$ cat config.mk
export PLATFORM = asap7
export DESIGN_NAME = sram_burst_master
export DESIGN_NICKNAME = d
export VERILOG_FILES = /design/src/rtl/sram_burst_master_pkg.sv /design/src/rtl/sram_burst_master_rd_buf.sv /design/src/rtl/sram_burst_master.sv
export SDC_FILE = /design/constraint.sdc
export NUM_CORES = 1
export LEC_CHECK = 0
export ABC_AREA = 1
export BUFFER_PORTS_ARGS = -buffer_cell BUFx3_ASAP7_75t_R
export CAP_MARGIN = 20
export CORE_ASPECT_RATIO = 1.4
export CORE_MARGIN = 1.2
export CORE_UTILIZATION = 57
export CORNER = BC
export DETAILED_ROUTE_END_ITERATION = 8
export PLACE_DENSITY = 0.79
export SLEW_MARGIN = 0
export SYNTH_ARGS = -nofsm -noshare
export SYNTH_HDL_FRONTEND = slang
export SYNTH_SLANG_ARGS = --single-unit
$ cat constraint.sdc
# times in ps, capacitances in fF
create_clock -name clk -period 230 [get_ports clk]
set_input_delay 11.5 -clock clk [delete_from_list [all_inputs] [get_ports clk]]
set_output_delay 11.5 -clock clk [all_outputs]
set_load 1 [all_outputs]
$ cat src/rtl/sram_burst_master_pkg.sv
// sram_burst_master_pkg: shared FSM encoding and sram write-enable levels
package sram_burst_master_pkg;
    typedef enum logic [2:0] {S_IDLE, S_WRITE, S_READ, S_DRAIN, S_DONE} state_e;
    localparam logic MEM_WE_WRITE = 1'b0;
    localparam logic MEM_WE_READ  = 1'b1;
endpackage

$ cat src/rtl/sram_burst_master_rd_buf.sv
// sram_rd_buf: 2-entry in-order FIFO holding {last, data} read beats
module sram_rd_buf #(
    parameter int W = 3
) (
    input  logic         clk,
    input  logic         rst,
    input  logic         push,
    input  logic [W-1:0] push_data,
    input  logic         pop,
    output logic [W-1:0] pop_data,
    output logic [1:0]   count,
    output logic         empty
);
    logic [W-1:0] mem_q [2];
    logic [W-1:0] mem_d [2];
    logic         rd_q, rd_d, wr_q, wr_d;
    logic [1:0]   cnt_q, cnt_d;
    logic         do_push, do_pop;

    always_comb begin
        do_pop  = pop && cnt_q != 2'd0;
        do_push = push && (cnt_q != 2'd2 || do_pop);
        mem_d   = mem_q;
        if (do_push) mem_d[wr_q] = push_data;
        wr_d  = do_push ? ~wr_q : wr_q;
        rd_d  = do_pop ? ~rd_q : rd_q;
        cnt_d = cnt_q + 2'(do_push) - 2'(do_pop);
    end

    always_ff @(posedge clk) begin
        if (rst) begin
            mem_q <= '{default: '0};
            rd_q  <= 1'b0;
            wr_q  <= 1'b0;
            cnt_q <= 2'd0;
        end else begin
            mem_q <= mem_d;
            rd_q  <= rd_d;
            wr_q  <= wr_d;
            cnt_q <= cnt_d;
        end
    end

    assign pop_data = mem_q[rd_q];
    assign count    = cnt_q;
    assign empty    = cnt_q == 2'd0;
endmodule

$ cat src/rtl/sram_burst_master.sv
// sram_burst_master: burst write/read initiator for a 1-cycle-latency single-port sram
module sram_burst_master
    import sram_burst_master_pkg::*;
#(
    parameter int DATA_WIDTH = 2,
    parameter int ADDR_WIDTH = 2,
    parameter int LEN_WIDTH  = ADDR_WIDTH + 1
) (
    input  logic                  clk,
    input  logic                  rst,
    input  logic                  cmd_valid,
    output logic                  cmd_ready,
    input  logic                  cmd_write,
    input  logic [ADDR_WIDTH-1:0] cmd_addr,
    input  logic [LEN_WIDTH-1:0]  cmd_len,
    input  logic                  wr_valid,
    output logic                  wr_ready,
    input  logic [DATA_WIDTH-1:0] wr_data,
    output logic                  rd_valid,
    input  logic                  rd_ready,
    output logic [DATA_WIDTH-1:0] rd_data,
    output logic                  rd_last,
    output logic                  busy,
    output logic                  done,
    output logic [ADDR_WIDTH-1:0] mem_addr,
    output logic                  mem_we,
    output logic [DATA_WIDTH-1:0] mem_din,
    input  logic [DATA_WIDTH-1:0] mem_dout
);
    state_e                state_q, state_d;
    logic [ADDR_WIDTH-1:0] ptr_q, ptr_d;
    logic [LEN_WIDTH-1:0]  cnt_q, cnt_d;
    logic                  inflight_q, inflight_d;
    logic                  inflight_last_q, inflight_last_d;
    logic [1:0]            buf_count;
    logic                  buf_empty;
    logic [DATA_WIDTH:0]   buf_data;
    logic                  wr_hs, issue, is_last;

    // A read is only issued when the buffer is guaranteed room for its data
    assign wr_hs   = state_q == S_WRITE && wr_valid;
    assign issue   = state_q == S_READ && (buf_count + 2'(inflight_q)) < 2'd2;
    assign is_last = cnt_q == LEN_WIDTH'(1);

    sram_rd_buf #(.W(DATA_WIDTH + 1)) u_rd_buf (
        .clk       (clk),
        .rst       (rst),
        .push      (inflight_q),
        .push_data ({inflight_last_q, mem_dout}),
        .pop       (rd_valid && rd_ready),
        .pop_data  (buf_data),
        .count     (buf_count),
        .empty     (buf_empty)
    );

    always_ff @(posedge clk) begin
        if (rst) begin
            state_q         <= S_IDLE;
            ptr_q           <= '0;
            cnt_q           <= '0;
            inflight_q      <= 1'b0;
            inflight_last_q <= 1'b0;
        end else begin
            state_q         <= state_d;
            ptr_q           <= ptr_d;
            cnt_q           <= cnt_d;
            inflight_q      <= inflight_d;
            inflight_last_q <= inflight_last_d;
        end
    end

    always_comb begin
        state_d         = state_q;
        ptr_d           = ptr_q;
        cnt_d           = cnt_q;
        inflight_d      = issue;
        inflight_last_d = issue && is_last;
        case (state_q)
            S_IDLE: if (cmd_valid) begin
                ptr_d   = cmd_addr;
                cnt_d   = cmd_len;
                state_d = cmd_len == '0 ? S_DONE : cmd_write ? S_WRITE : S_READ;
            end
            S_WRITE, S_READ: if (wr_hs || issue) begin
                ptr_d   = ptr_q + ADDR_WIDTH'(1);
                cnt_d   = cnt_q - LEN_WIDTH'(1);
                state_d = !is_last ? state_q : state_q == S_WRITE ? S_DONE : S_DRAIN;
            end
            S_DRAIN: if (buf_empty && !inflight_q) state_d = S_DONE;
            default: state_d = S_IDLE;
        endcase
    end

    // Reset forces every output to its idle level even before state settles
    always_comb begin
        cmd_ready = !rst && state_q == S_IDLE;
        wr_ready  = !rst && state_q == S_WRITE;
        busy      = !rst && state_q != S_IDLE;
        done      = !rst && state_q == S_DONE;
        rd_valid  = !rst && !buf_empty;
        rd_data   = buf_data[DATA_WIDTH-1:0];
        rd_last   = rd_valid && buf_data[DATA_WIDTH];
        mem_we    = (!rst && wr_hs) ? MEM_WE_WRITE : MEM_WE_READ;
        mem_addr  = rst ? '0 : ptr_q;
        mem_din   = (!rst && state_q == S_WRITE) ? wr_data : '0;
    end
endmodule

==> results of run 1 <==
[cells in the final DEF, fill, tap and decap left out, drive strengths merged]
cell type  synthesis  routed
OR2                1       1
AND2               9       9
NOR2              15      15
AND3               4       4
DFFHQN            20      20
OAI21             18      18
AOI21             22      22
INV               23      24
XNOR2              1       1
NAND2             19      19
AO21               5       5
XOR2               3       3
BUF                6      41
NAND3             15      15
AND4               2       2
OA21               7       7
OR3                1       1
[worst paths after layout]
check                           slack [ps]                  startpoint                              to  depth (start not counted)
worst max-delay path                     5     state_q[1]$_SDFFE_PP0P_                      mem_din[0]                          5
worst min-delay path                     2                         rst      u_rd_buf.rd_q$_SDFFE_PP0P_                          4
worst max register to register          32     state_q[1]$_SDFFE_PP0P_         state_q[2]$_SDFFE_PP0P_                          5
worst min register to register          44  inflight_last_q$_SDFF_PP0_  u_rd_buf.mem_q[2]$_SDFFE_PP0P_                          2
[per-layer routing]
metal / wire [µm] / part of all wire
M2: 120 / 0.31
M5: 13 / 0.033
M3: 227 / 0.58
M7: 0 / 0
M4: 28 / 0.072
M6: 0 / 0
[state kept, by name (all words and copies together), names as in the netlist]
| name | count |
|---|---|
| inflight_q | 1 |
| ptr_q | 2 |
| u_rd_buf.count | 2 |
| inflight_last_q | 1 |
| cnt_q | 3 |
| state_q | 3 |
| u_rd_buf.wr_q | 1 |
| u_rd_buf.rd_q | 1 |
| u_rd_buf.mem_q | 6 |
[layout make-up]
| class | instances | share of cell area |
|---|---|---|
| clock buffer | 3 | 0.00840 |
| clock inverter | 1 | 0.00280 |
| inverter | 23 | 0.0420 |
| multi-input combinational | 122 | 0.539 |
| sequential | 20 | 0.225 |
| tap | 52 | 0.0582 |
| timing repair buffer | 38 | 0.125 |
[cell families (layout without fill, tap and decap cells)]
group                     after synthesis  count (layout)  synth area share
AOI/OAI and AO/OA                      52              52             0.271
DFF                                    20              20             0.271
and+or+nand+nor                        66              66             0.353
xor gates and xnor gates                4               4            0.0299
buffers and inverters                  29              65            0.0753
[power breakdown]
group	internal [mW]	switching, mW
clock network	0.0203	0.0443
logic	0.231	0.330
registers	0.194	0.0557
[worst max-delay path, stage by stage (launching register included)]
cell and delay, ps:
DFFHQNx1_ASAP7_75t_R 68, NAND3x2_ASAP7_75t_R 28, BUFx3_ASAP7_75t_R 26, NOR2x1_ASAP7_75t_R 18
AND2x2_ASAP7_75t_R 22, BUFx3_ASAP7_75t_R 12
[stage by stage]
stage	util	std cells	cell area [µm²]
after floorplan	-	171	21.5
after global placement	0.704	250	25.4
after detailed placement	0.704	250	25.4
after CTS	0.719	257	25.9
after global routing	0.723	259	26.0
final	0.723	259	26.0
[what timing repair did]
| action | CTS | global route |
|---|---|---|
| setup endpoints to repair | 0 | 2 |
| resized for setup | 0 | 1 |
| hold buffers | 3 | 2 |
| endpoints found under the hold margin | 5 | 4 |
| setup buffers | 0 | 0 |
==> impl_results.md, run 1 <==
* Status: completed
* Routability congestion estimate from global placement at between 0.4 and 0.5
* PnR Total Power at 875 µW
* Most numerous cell in the Yosys netlist: AOI21x1_ASAP7_75t_R
* Rows at 26
* Die ar. at 73.3 µm²
* Clock slew seen by the registers of the worst setup and hold paths at 28 ps
* Top post-synthesis cells by area: DFFHQNx1_ASAP7_75t_R (27%), AOI21x1_ASAP7_75t_R (12%), OAI21x1_ASAP7_75t_R (9.8%)
* Seq/Total Area, Yosys at 0.271
* Relative slew margins at 0.769
* FF+latch count, synth at 20
* Final hold vios at 0
* Lkg Pwr at 16.8 nW
* Seq. cell area at a little under 6 µm²
* Cells after Synth at 171
* Die Height at roughly 9.7 µm
* Type of the worst setup path: register to output port
* Multi-input gate area at 14.0 µm²
* Hold WC Path Type: input port to register
* Buffer type at the clock tree root: BUFx2_ASAP7_75t_R
* Antenna-violating nets left at 0
* Max Clk Rate at 4.45 GHz
* Synth Net Count at roughly 190
* Unrepaired setup endpoints after global routing: false
* Post-route clock skew at approximately 3.6 ps
* Number of buffers added by the clock tree synthesis step at 3
* Fin. max-slew vios at 0
* Clock latency at the later pin of the worst-skew pair at between 30 and 40 ps
* Accumulated negative setup slack at 0 ps
* Overall die width at 7.59 µm
* Shortest period the worst path allows at 225 ps
* Total power divided by cell area at 33600 mW/mm²
* GRT M4 Usage at 0.0202
* Crit path launch type: register
* # diodes at 0
* Cell area after technology mapping at 21.5 µm²
* Fraction of layout instances using a drive strength above 1 at 0.357
* Netlist cell types at 24
* Required time of the critical path at between 200 and 250 ps
* Global-route M2 utilization at 0.117
* Worst setup timing slack at the placement stage at 30.8 ps
* Crit path max fanout at 8
* Filler cell count in the final layout at 212
* Maxcap violations at 0
* Number of clock sinks at 20
* DR DRC count at 0
* Wire length of the first global-routing pass at 646 µm
* Via count of the first global-routing pass at 1528
* Worst Setup End Kind: output port
* M3 usage in global routing at 0.169
* Average wire per cell in the routed design at 1.50 µm
* Largest voltage drop on the vdd net at about 0.012 V
* Final setup violation count at 0
* Worst-case setup margin in the final layout at approximately 5.1 ps
* Dominant cell type by area after synthesis: DFFHQNx1_ASAP7_75t_R
* Initial Utilization at 0.597
* Yosys top cell area share at 0.271
* Layout overhead on the synthesized area at 21.2%
* Count of boundary I/O pins at 28
* Maximum level of the CTS H-tree at 1
* Layer carrying the most global-route usage: M3
* Violation count after the first detailed-route iteration at 11
* Total number of vias at 1511
* Post-synthesis area per instance at 0.126 µm²
* Worst-case hold slack at 2.28 ps
* Via count normalized by instance count at 5.83
* All-layer global routing usage at 0.0681
* Grt ovf at 0
* Area of the core at about 36 µm²
* Pin count of the biggest net entering global routing at 21
* Number of port buffers at 27
* Final period util at 0.978
* Leading cell types by count after synthesis: AOI21x1_ASAP7_75t_R (22), INVx1_ASAP7_75t_R (21), DFFHQNx1_ASAP7_75t_R (20)
* Clock Path Buffers at 2
* Yosys Warn Count at 1
* Least-Margin Pin Slew at 73.9 ps
* Worst Path Arrival at 213 ps
* Primary FF master, synth: DFFHQNx1_ASAP7_75t_R
* Total detailed-routing wirelength at 389 µm
* Layout Nets at 223
* First-pass iteration count of the detailed router at 2
* CTS tree: done
* Dpl hpwl at 335 µm
* Async S/R FF share, synth at 0
(Power assumes the default switching activity.)
==> run 2: changes to the inputs <==
CORE_UTILIZATION = 36   (was 57)
HOLD_SLACK_MARGIN = 5.0   (was unset)
PLACE_DENSITY = 0.54   (was 0.79)
==> run 2 against run 1 <==
- flip-flop and latch count did not move
- combinational power barely moved
- clock power grew 11%
- register-to-register slack better by 6 ps
- critical path depth up 1
- routed wire length rose by 1.3%
- via count decreased by 2.4%
- core utilization is 26 points lower
- sequential share of layout area is 0.46 points lower
- clock skew down 0.59 ps
==> impl_results.md, run 2 (synthesis gave the netlist of run 1 again) <==
* Register name with the most flops: u_rd_buf.mem_q
* Number of buffers added by the clock tree synthesis step at 3 (unchanged)
* Fraction of layout instances using a drive strength above 1 at 0.368 (+0.0109)
* Number of clock sinks at 20 (unchanged)
* Routability congestion estimate from global placement at 0.511 (+5.5%)
* Crit path max fanout at 8 (unchanged)
* Buffer type at the clock tree root: BUFx2_ASAP7_75t_R
* Hold WC Path Type: input port to register
* Total power divided by cell area at 33000 mW/mm² (-1.8%)
* Max FFs per register at 6 (unchanged)
* Maximum level of the CTS H-tree at 1 (unchanged)
* Violation count after the first detailed-route iteration at 12 (+1)
* All-layer global routing usage at 0.0511 (-0.0170)
* Dpl cells at 264 (+5.6%)
* Clock Path Buffers at 2 (unchanged)
* CTS tree: done
* Post-route clock skew at 2.96 ps (-0.592 ps)
* Worst Path Arrival at 206 ps (-8 ps)
* Die Height at 11.5 µm (+19%)
* Layout overhead on the synthesized area at 24.0%
* # diodes at 0 (unchanged)
* Dpl hpwl at 339 µm (+1.3%)
* Accumulated negative setup slack at 0 ps (unchanged)
* Number of port buffers at 27 (unchanged)
* Antenna-violating nets left at 0 (unchanged)
* Status: completed
* Final setup violation count at 0 (unchanged)
* Final instance area at 26.7 µm² (+2.4%)
* Total detailed-routing wirelength at 394 µm (+1.3%)
* Clock latency at the later pin of the worst-skew pair at 35 ps (about the same)
* First-pass iteration count of the detailed router at 3 (+1)
* Initial Utilization at 0.372 (-0.225)
* Unrepaired setup endpoints after global routing: false
* Relative slew margins at 0.770 (about the same)
* Pin count of the biggest net entering global routing at 21 (unchanged)
* Most common cell after layout, fill and taps aside: BUFx3_ASAP7_75t_R
* Fin. max-slew vios at 0 (unchanged)
* Largest registers in the final layout: u_rd_buf.mem_q (6), cnt_q (3), state_q (3)
* Total number of vias at 1474 (-2.4%)
* Largest voltage drop on the vdd net at 0.00535 V (-57%)
* Lkg Pwr at 17.0 nW (+1.3%)
* PnR Total Power at 880 µW (+0.55%)
* Via count normalized by instance count at 5.36 (-8.1%)
* Layout Nets at 225 (+0.90%)
* Shortest period the worst path allows at 217 ps (-7.57 ps)
* Rows at 33 (+27%)
* Average wire per cell in the routed design at 1.43 µm (-4.6%)
* Area of the core at 57.7 µm² (+60%)
* Worst setup timing slack at the placement stage at 30.4 ps (-0.382 ps)
* Wire length of the first global-routing pass at 681 µm (+5.4%)
* Clock slew seen by the registers of the worst setup and hold paths at 27 ps (about the same)
* Count of boundary I/O pins at 28 (unchanged)
* Grt ovf at 0 (unchanged)
* DP Area at 25.8 µm² (+1.6%)
* Least-Margin Pin Slew at 73.7 ps (-0.175 ps)
* Crit path launch type: register
* Commonest cells after routing, fill and taps aside: BUFx3_ASAP7_75t_R (33), AOI21x1_ASAP7_75t_R (22), INVx1_ASAP7_75t_R (21)
* Fin cells at 275 (+6.2%)
* Via count of the first global-routing pass at 1477 (-3.3%)
* Type of the worst setup path: register to output port
* DR DRC count at 0 (unchanged)
* Die ar. at 103 µm² (+40%)
* Maxcap violations at 0 (unchanged)
* Worst-case setup margin in the final layout at 12.7 ps (+7.57 ps)
* Final period util at 0.945 (-0.0329)
* Required time of the critical path at 219 ps (about the same)
* Worst Setup End Kind: output port
* Final hold vios at 0 (unchanged)
* Post-CTS setup buffer count at 0 (unchanged)
* Max Clk Rate at 4.60 GHz (+3.5%)
* Overall die width at 8.93 µm (+18%)
==> run 2: cell count changes in the layout (fill, tap and decap cells not counted), sizes merged <==
cell | before | now
BUF | 41 | 44
INV | 24 | 23
==> run 2: final cells by class <==
| class | instances | area, µm² |
|---|---|---|
| clock buffers | 4 | 0.335 |
| fillers | 309 | 31.1 |
| inverters | 23 | 1.09 |
| multi-input cells | 122 | 14.0 |
| flip-flops and latches | 20 | 5.86 |
| well taps | 66 | 1.92 |
| repair buffers | 40 | 3.40 |
==> run 2: final timing paths <==
check | cells after the start | slack, ps | end | from
max | 6 | 13 | mem_din[1] | state_q[0]$_SDFFE_PP0P_
min | 4 | 9 | state_q[2]$_SDFFE_PP0P_ | cmd_len[1]
max reg2reg | 7 | 38 | cnt_q[0]$_SDFFE_PP0P_ | state_q[0]$_SDFFE_PP0P_
min reg2reg | 2 | 44 | u_rd_buf.mem_q[2]$_SDFFE_PP0P_ | inflight_last_q$_SDFF_PP0_
==> run 2: power breakdown <==
part | switching (mW) | internal [mW]
Clock | 0.0434 | 0.0282
Combinational | 0.328 | 0.230
Sequential | 0.0548 | 0.195
Total | 0.426 | 0.454
==> run 2: stage by stage <==
stage / hold WS, ps / util
after global placement: 28.8 / 0.446
after detailed placement: 28.9 / 0.446
after floorplan: 17.1 / -
final: 8.93 / 0.462
after CTS: 8.37 / 0.461
after global routing: 9.86 / 0.462
==> run 2: metal layers <==
layer	wire length (µm)	up-vias	global-route usage	share of wire
M7	0	-	0	0
M6	0	0	0	0
M5	13	0	0.0176	0.033
M4	19	15	0.0122	0.048
M3	222	46	0.117	0.56
M2	139	781	0.0987	0.35
M1	-	632	-	-
==> run 2: critical path, cell delays in order (launching register included) <==
cell	delay (ps)
DFFHQNx2_ASAP7_75t_R	58
INVx2_ASAP7_75t_R	18
NAND3x2_ASAP7_75t_R	14
BUFx3_ASAP7_75t_R	26
NOR2x1_ASAP7_75t_R	18
AND2x2_ASAP7_75t_R	21
BUFx3_ASAP7_75t_R	12
==> run 2: timing repair <==
action                                  CTS  global route
hold endpoints to repair                  5             0
resized for setup                         0             2
endpoints found under the setup margin    0             2
hold buffers                              7             0
==> run 3: changes to the inputs <==
clock period = 260 ps   (was 230 ps; I/O delays follow)
==> run 3 against run 2 <==
- clock skew rose by 0.12 ps
- critical path type unchanged
- critical endpoint unchanged
- clock-buffer cell count did not move
- largest cell class unchanged
- first-iteration DRC count stayed put
- global-route usage about the same
==> impl_results.md, run 3 (synthesis gave the netlist of run 1 again) <==
* Crit path launch type: register
* Maximum level of the CTS H-tree at 1 (unchanged)
* Number of buffers added by the clock tree synthesis step at 3 (unchanged)
* Switching part of the total power at 0.492 (+0.00701)
* Clock Path Buffers at 2 (unchanged)
* P_sw at 375 µW (-12%)
* Hold-fix buffers at CTS at 6 (-1)
* Number of clock sinks at 20 (unchanged)
* Dpl hpwl at 332 µm (-1.9%)
* Max Clk Rate at 4.46 GHz
* Layout Nets at 218 (-3.1%)
* Rows at 33 (unchanged)
* Shortest period the worst path allows at 224 ps
* Worst Path Arrival at 211 ps (+5 ps)
* Relative slew margins at 0.763 (-0.00670)
* All-layer global routing usage at 0.0507 (-0.000435)
* Overall die width at 8.93 µm (unchanged)
* Combinational Power Share at 0.623 (-0.012)
* Pin count of the biggest net entering global routing at 22 (+4.8%)
* CTS tree: done
* Total number of vias at 1462 (-0.81%)
* Least-Margin Pin Slew at 75.9 ps (+2.14 ps)
* Accumulated negative setup slack at 0 ps (unchanged)
* Post-route clock skew at 3.08 ps (+0.117 ps)
* Type of the worst setup path: register to output port
* Share of power burned in registers at 0.293 (+0.009)
* DR DRC count at 0 (unchanged)
* Largest voltage drop on the vdd net at 0.00461 V (-14%)
* Final hold vios at 0 (unchanged)
* Average wire per cell in the routed design at 1.47 µm (+2.9%)
* Initial Utilization at 0.372 (unchanged)
* Internal Dissipation at 388 µW (-14%)
* Max FFs per register at 6 (unchanged)
* Grt ovf at 0 (unchanged)
* Maxcap violations at 0 (unchanged)
* Fraction of layout instances using a drive strength above 1 at 0.337 (-0.0318)
* Number of port buffers at 27 (unchanged)
* Via count normalized by instance count at 5.46 (+1.8%)
* Crit path max fanout at 9 (+1)
* Most common cell after layout, fill and taps aside: BUFx3_ASAP7_75t_R
* # diodes at 0 (unchanged)
* Area of the core at 57.7 µm² (unchanged)
* Largest registers in the final layout: u_rd_buf.mem_q (6), cnt_q (3), state_q (3)
* Total detailed-routing wirelength at 395 µm (+0.25%)
* Die ar. at 103 µm² (unchanged)
* Fraction of power consumed by the clock network at 0.084 (+0.003)
* Final setup violation count at 0 (unchanged)
* Required time of the critical path at 247 ps (+28 ps)
* Depth of the worst hold-timing path at 4 (unchanged)
* Final period util at 0.862
* Status: completed
* Register name with the most flops: u_rd_buf.mem_q
* Routability congestion estimate from global placement at 0.514 (+0.55%)
* Via count of the first global-routing pass at 1482 (+0.34%)
* Worst setup timing slack at the placement stage at 43.8 ps (+13.3 ps)
* Violation count after the first detailed-route iteration at 12 (unchanged)
* Antenna-violating nets left at 0 (unchanged)
* Clock slew seen by the registers of the worst setup and hold paths at 28 ps (about the same)
* Count of boundary I/O pins at 28 (unchanged)
* Layout overhead on the synthesized area at 21.1%
* Post-CTS setup buffer count at 0 (unchanged)
* Commonest cells after routing, fill and taps aside: BUFx3_ASAP7_75t_R (27), AOI21x1_ASAP7_75t_R (22), INVx1_ASAP7_75t_R (21)
* PostCTS Resize Cnt at 0 (unchanged)
* Unrepaired setup endpoints after global routing: false
* Reg2Reg Depth at 5 (-2)
* Lkg Pwr at 16.2 nW (-4.8%)
* Wire length of the first global-routing pass at 678 µm (-0.44%)
* Clock latency at the later pin of the worst-skew pair at 35 ps (about the same)
* Total power divided by cell area at 29300 mW/mm² (-11%)
* Worst-case setup margin in the final layout at 35.8 ps (+23.1 ps)
* First-pass iteration count of the detailed router at 2 (-1)
* Buffer type at the clock tree root: BUFx2_ASAP7_75t_R
* Fin. max-slew vios at 0 (unchanged)
* Hold WC Path Type: input port to register
* Die Height at 11.5 µm (unchanged)
* Worst Setup End Kind: output port
==> run 3: worst paths after layout <==
check,endpoint,startpoint,slack (ps)
max,mem_din[1],state_q[1]$_SDFFE_PP0P_,36
min,u_rd_buf.rd_q$_SDFFE_PP0P_,rd_ready,5
max reg2reg,state_q[2]$_SDFFE_PP0P_,state_q[1]$_SDFFE_PP0P_,48
min reg2reg,u_rd_buf.rd_q$_SDFFE_PP0P_,u_rd_buf.rd_q$_SDFFE_PP0P_,46
==> run 3: critical path: stages (launching register included) <==
cell and delay (ps):
DFFHQNx1_ASAP7_75t_R 68, NAND3x2_ASAP7_75t_R 47, NOR2x1_ASAP7_75t_R 24, AND2x2_ASAP7_75t_R 22
BUFx3_ASAP7_75t_R 12
==> run 3: power groups by stage <==
| stage | combinational [mW] | sequential (mW) | clock, mW |
|---|---|---|---|
| 6_report | 0.475 | 0.223 | 0.0641 |
| 5_1_grt | 0.502 | 0.227 | 0.0683 |
| 4_1_cts | 0.482 | 0.224 | 0.0648 |
| 3_5_place_dp | 0.479 | 0.229 | 0 |
| 3_3_place_gp | 0.475 | 0.229 | 0 |
| 2_1_floorplan | 0.427 | 0.216 | 0 |
==> run 3: metal layers <==
| metal | vias up | part of all wire | wire, µm | global-route usage |
|---|---|---|---|---|
| M1 | 618 | - | - | - |
| M2 | 785 | 0.35 | 138 | 0.0999 |
| M3 | 40 | 0.55 | 217 | 0.111 |
| M4 | 19 | 0.053 | 21 | 0.0154 |
| M5 | 0 | 0.043 | 17 | 0.0180 |
| M6 | 0 | 0 | 0 | 0 |
| M7 | - | 0 | 0 | 0 |
==> run 3: area by class of cell <==
class	instances	area [µm²]
fill	307	31.7
multi-input combinational	122	14.0
sequential	20	5.83
timing repair buffer	33	2.80
tap	66	1.92
inverter	23	1.09
clock buffer	4	0.335
==> run 3: metrics by stage <==
step / utilization / instances / total power, mW / cell area [µm²] / hold WS [ps]
6_report: 0.451 / 268 / 0.763 / 26.0 / 5.06
3_3_place_gp: 0.437 / 258 / 0.704 / 25.3 / 30.3
4_1_cts: 0.451 / 268 / 0.771 / 26.0 / 5.67
2_1_floorplan: - / 171 / 0.642 / 21.5 / 18.6
5_1_grt: 0.451 / 268 / 0.797 / 26.0 / 5.65
3_5_place_dp: 0.437 / 258 / 0.708 / 25.3 / 30.3
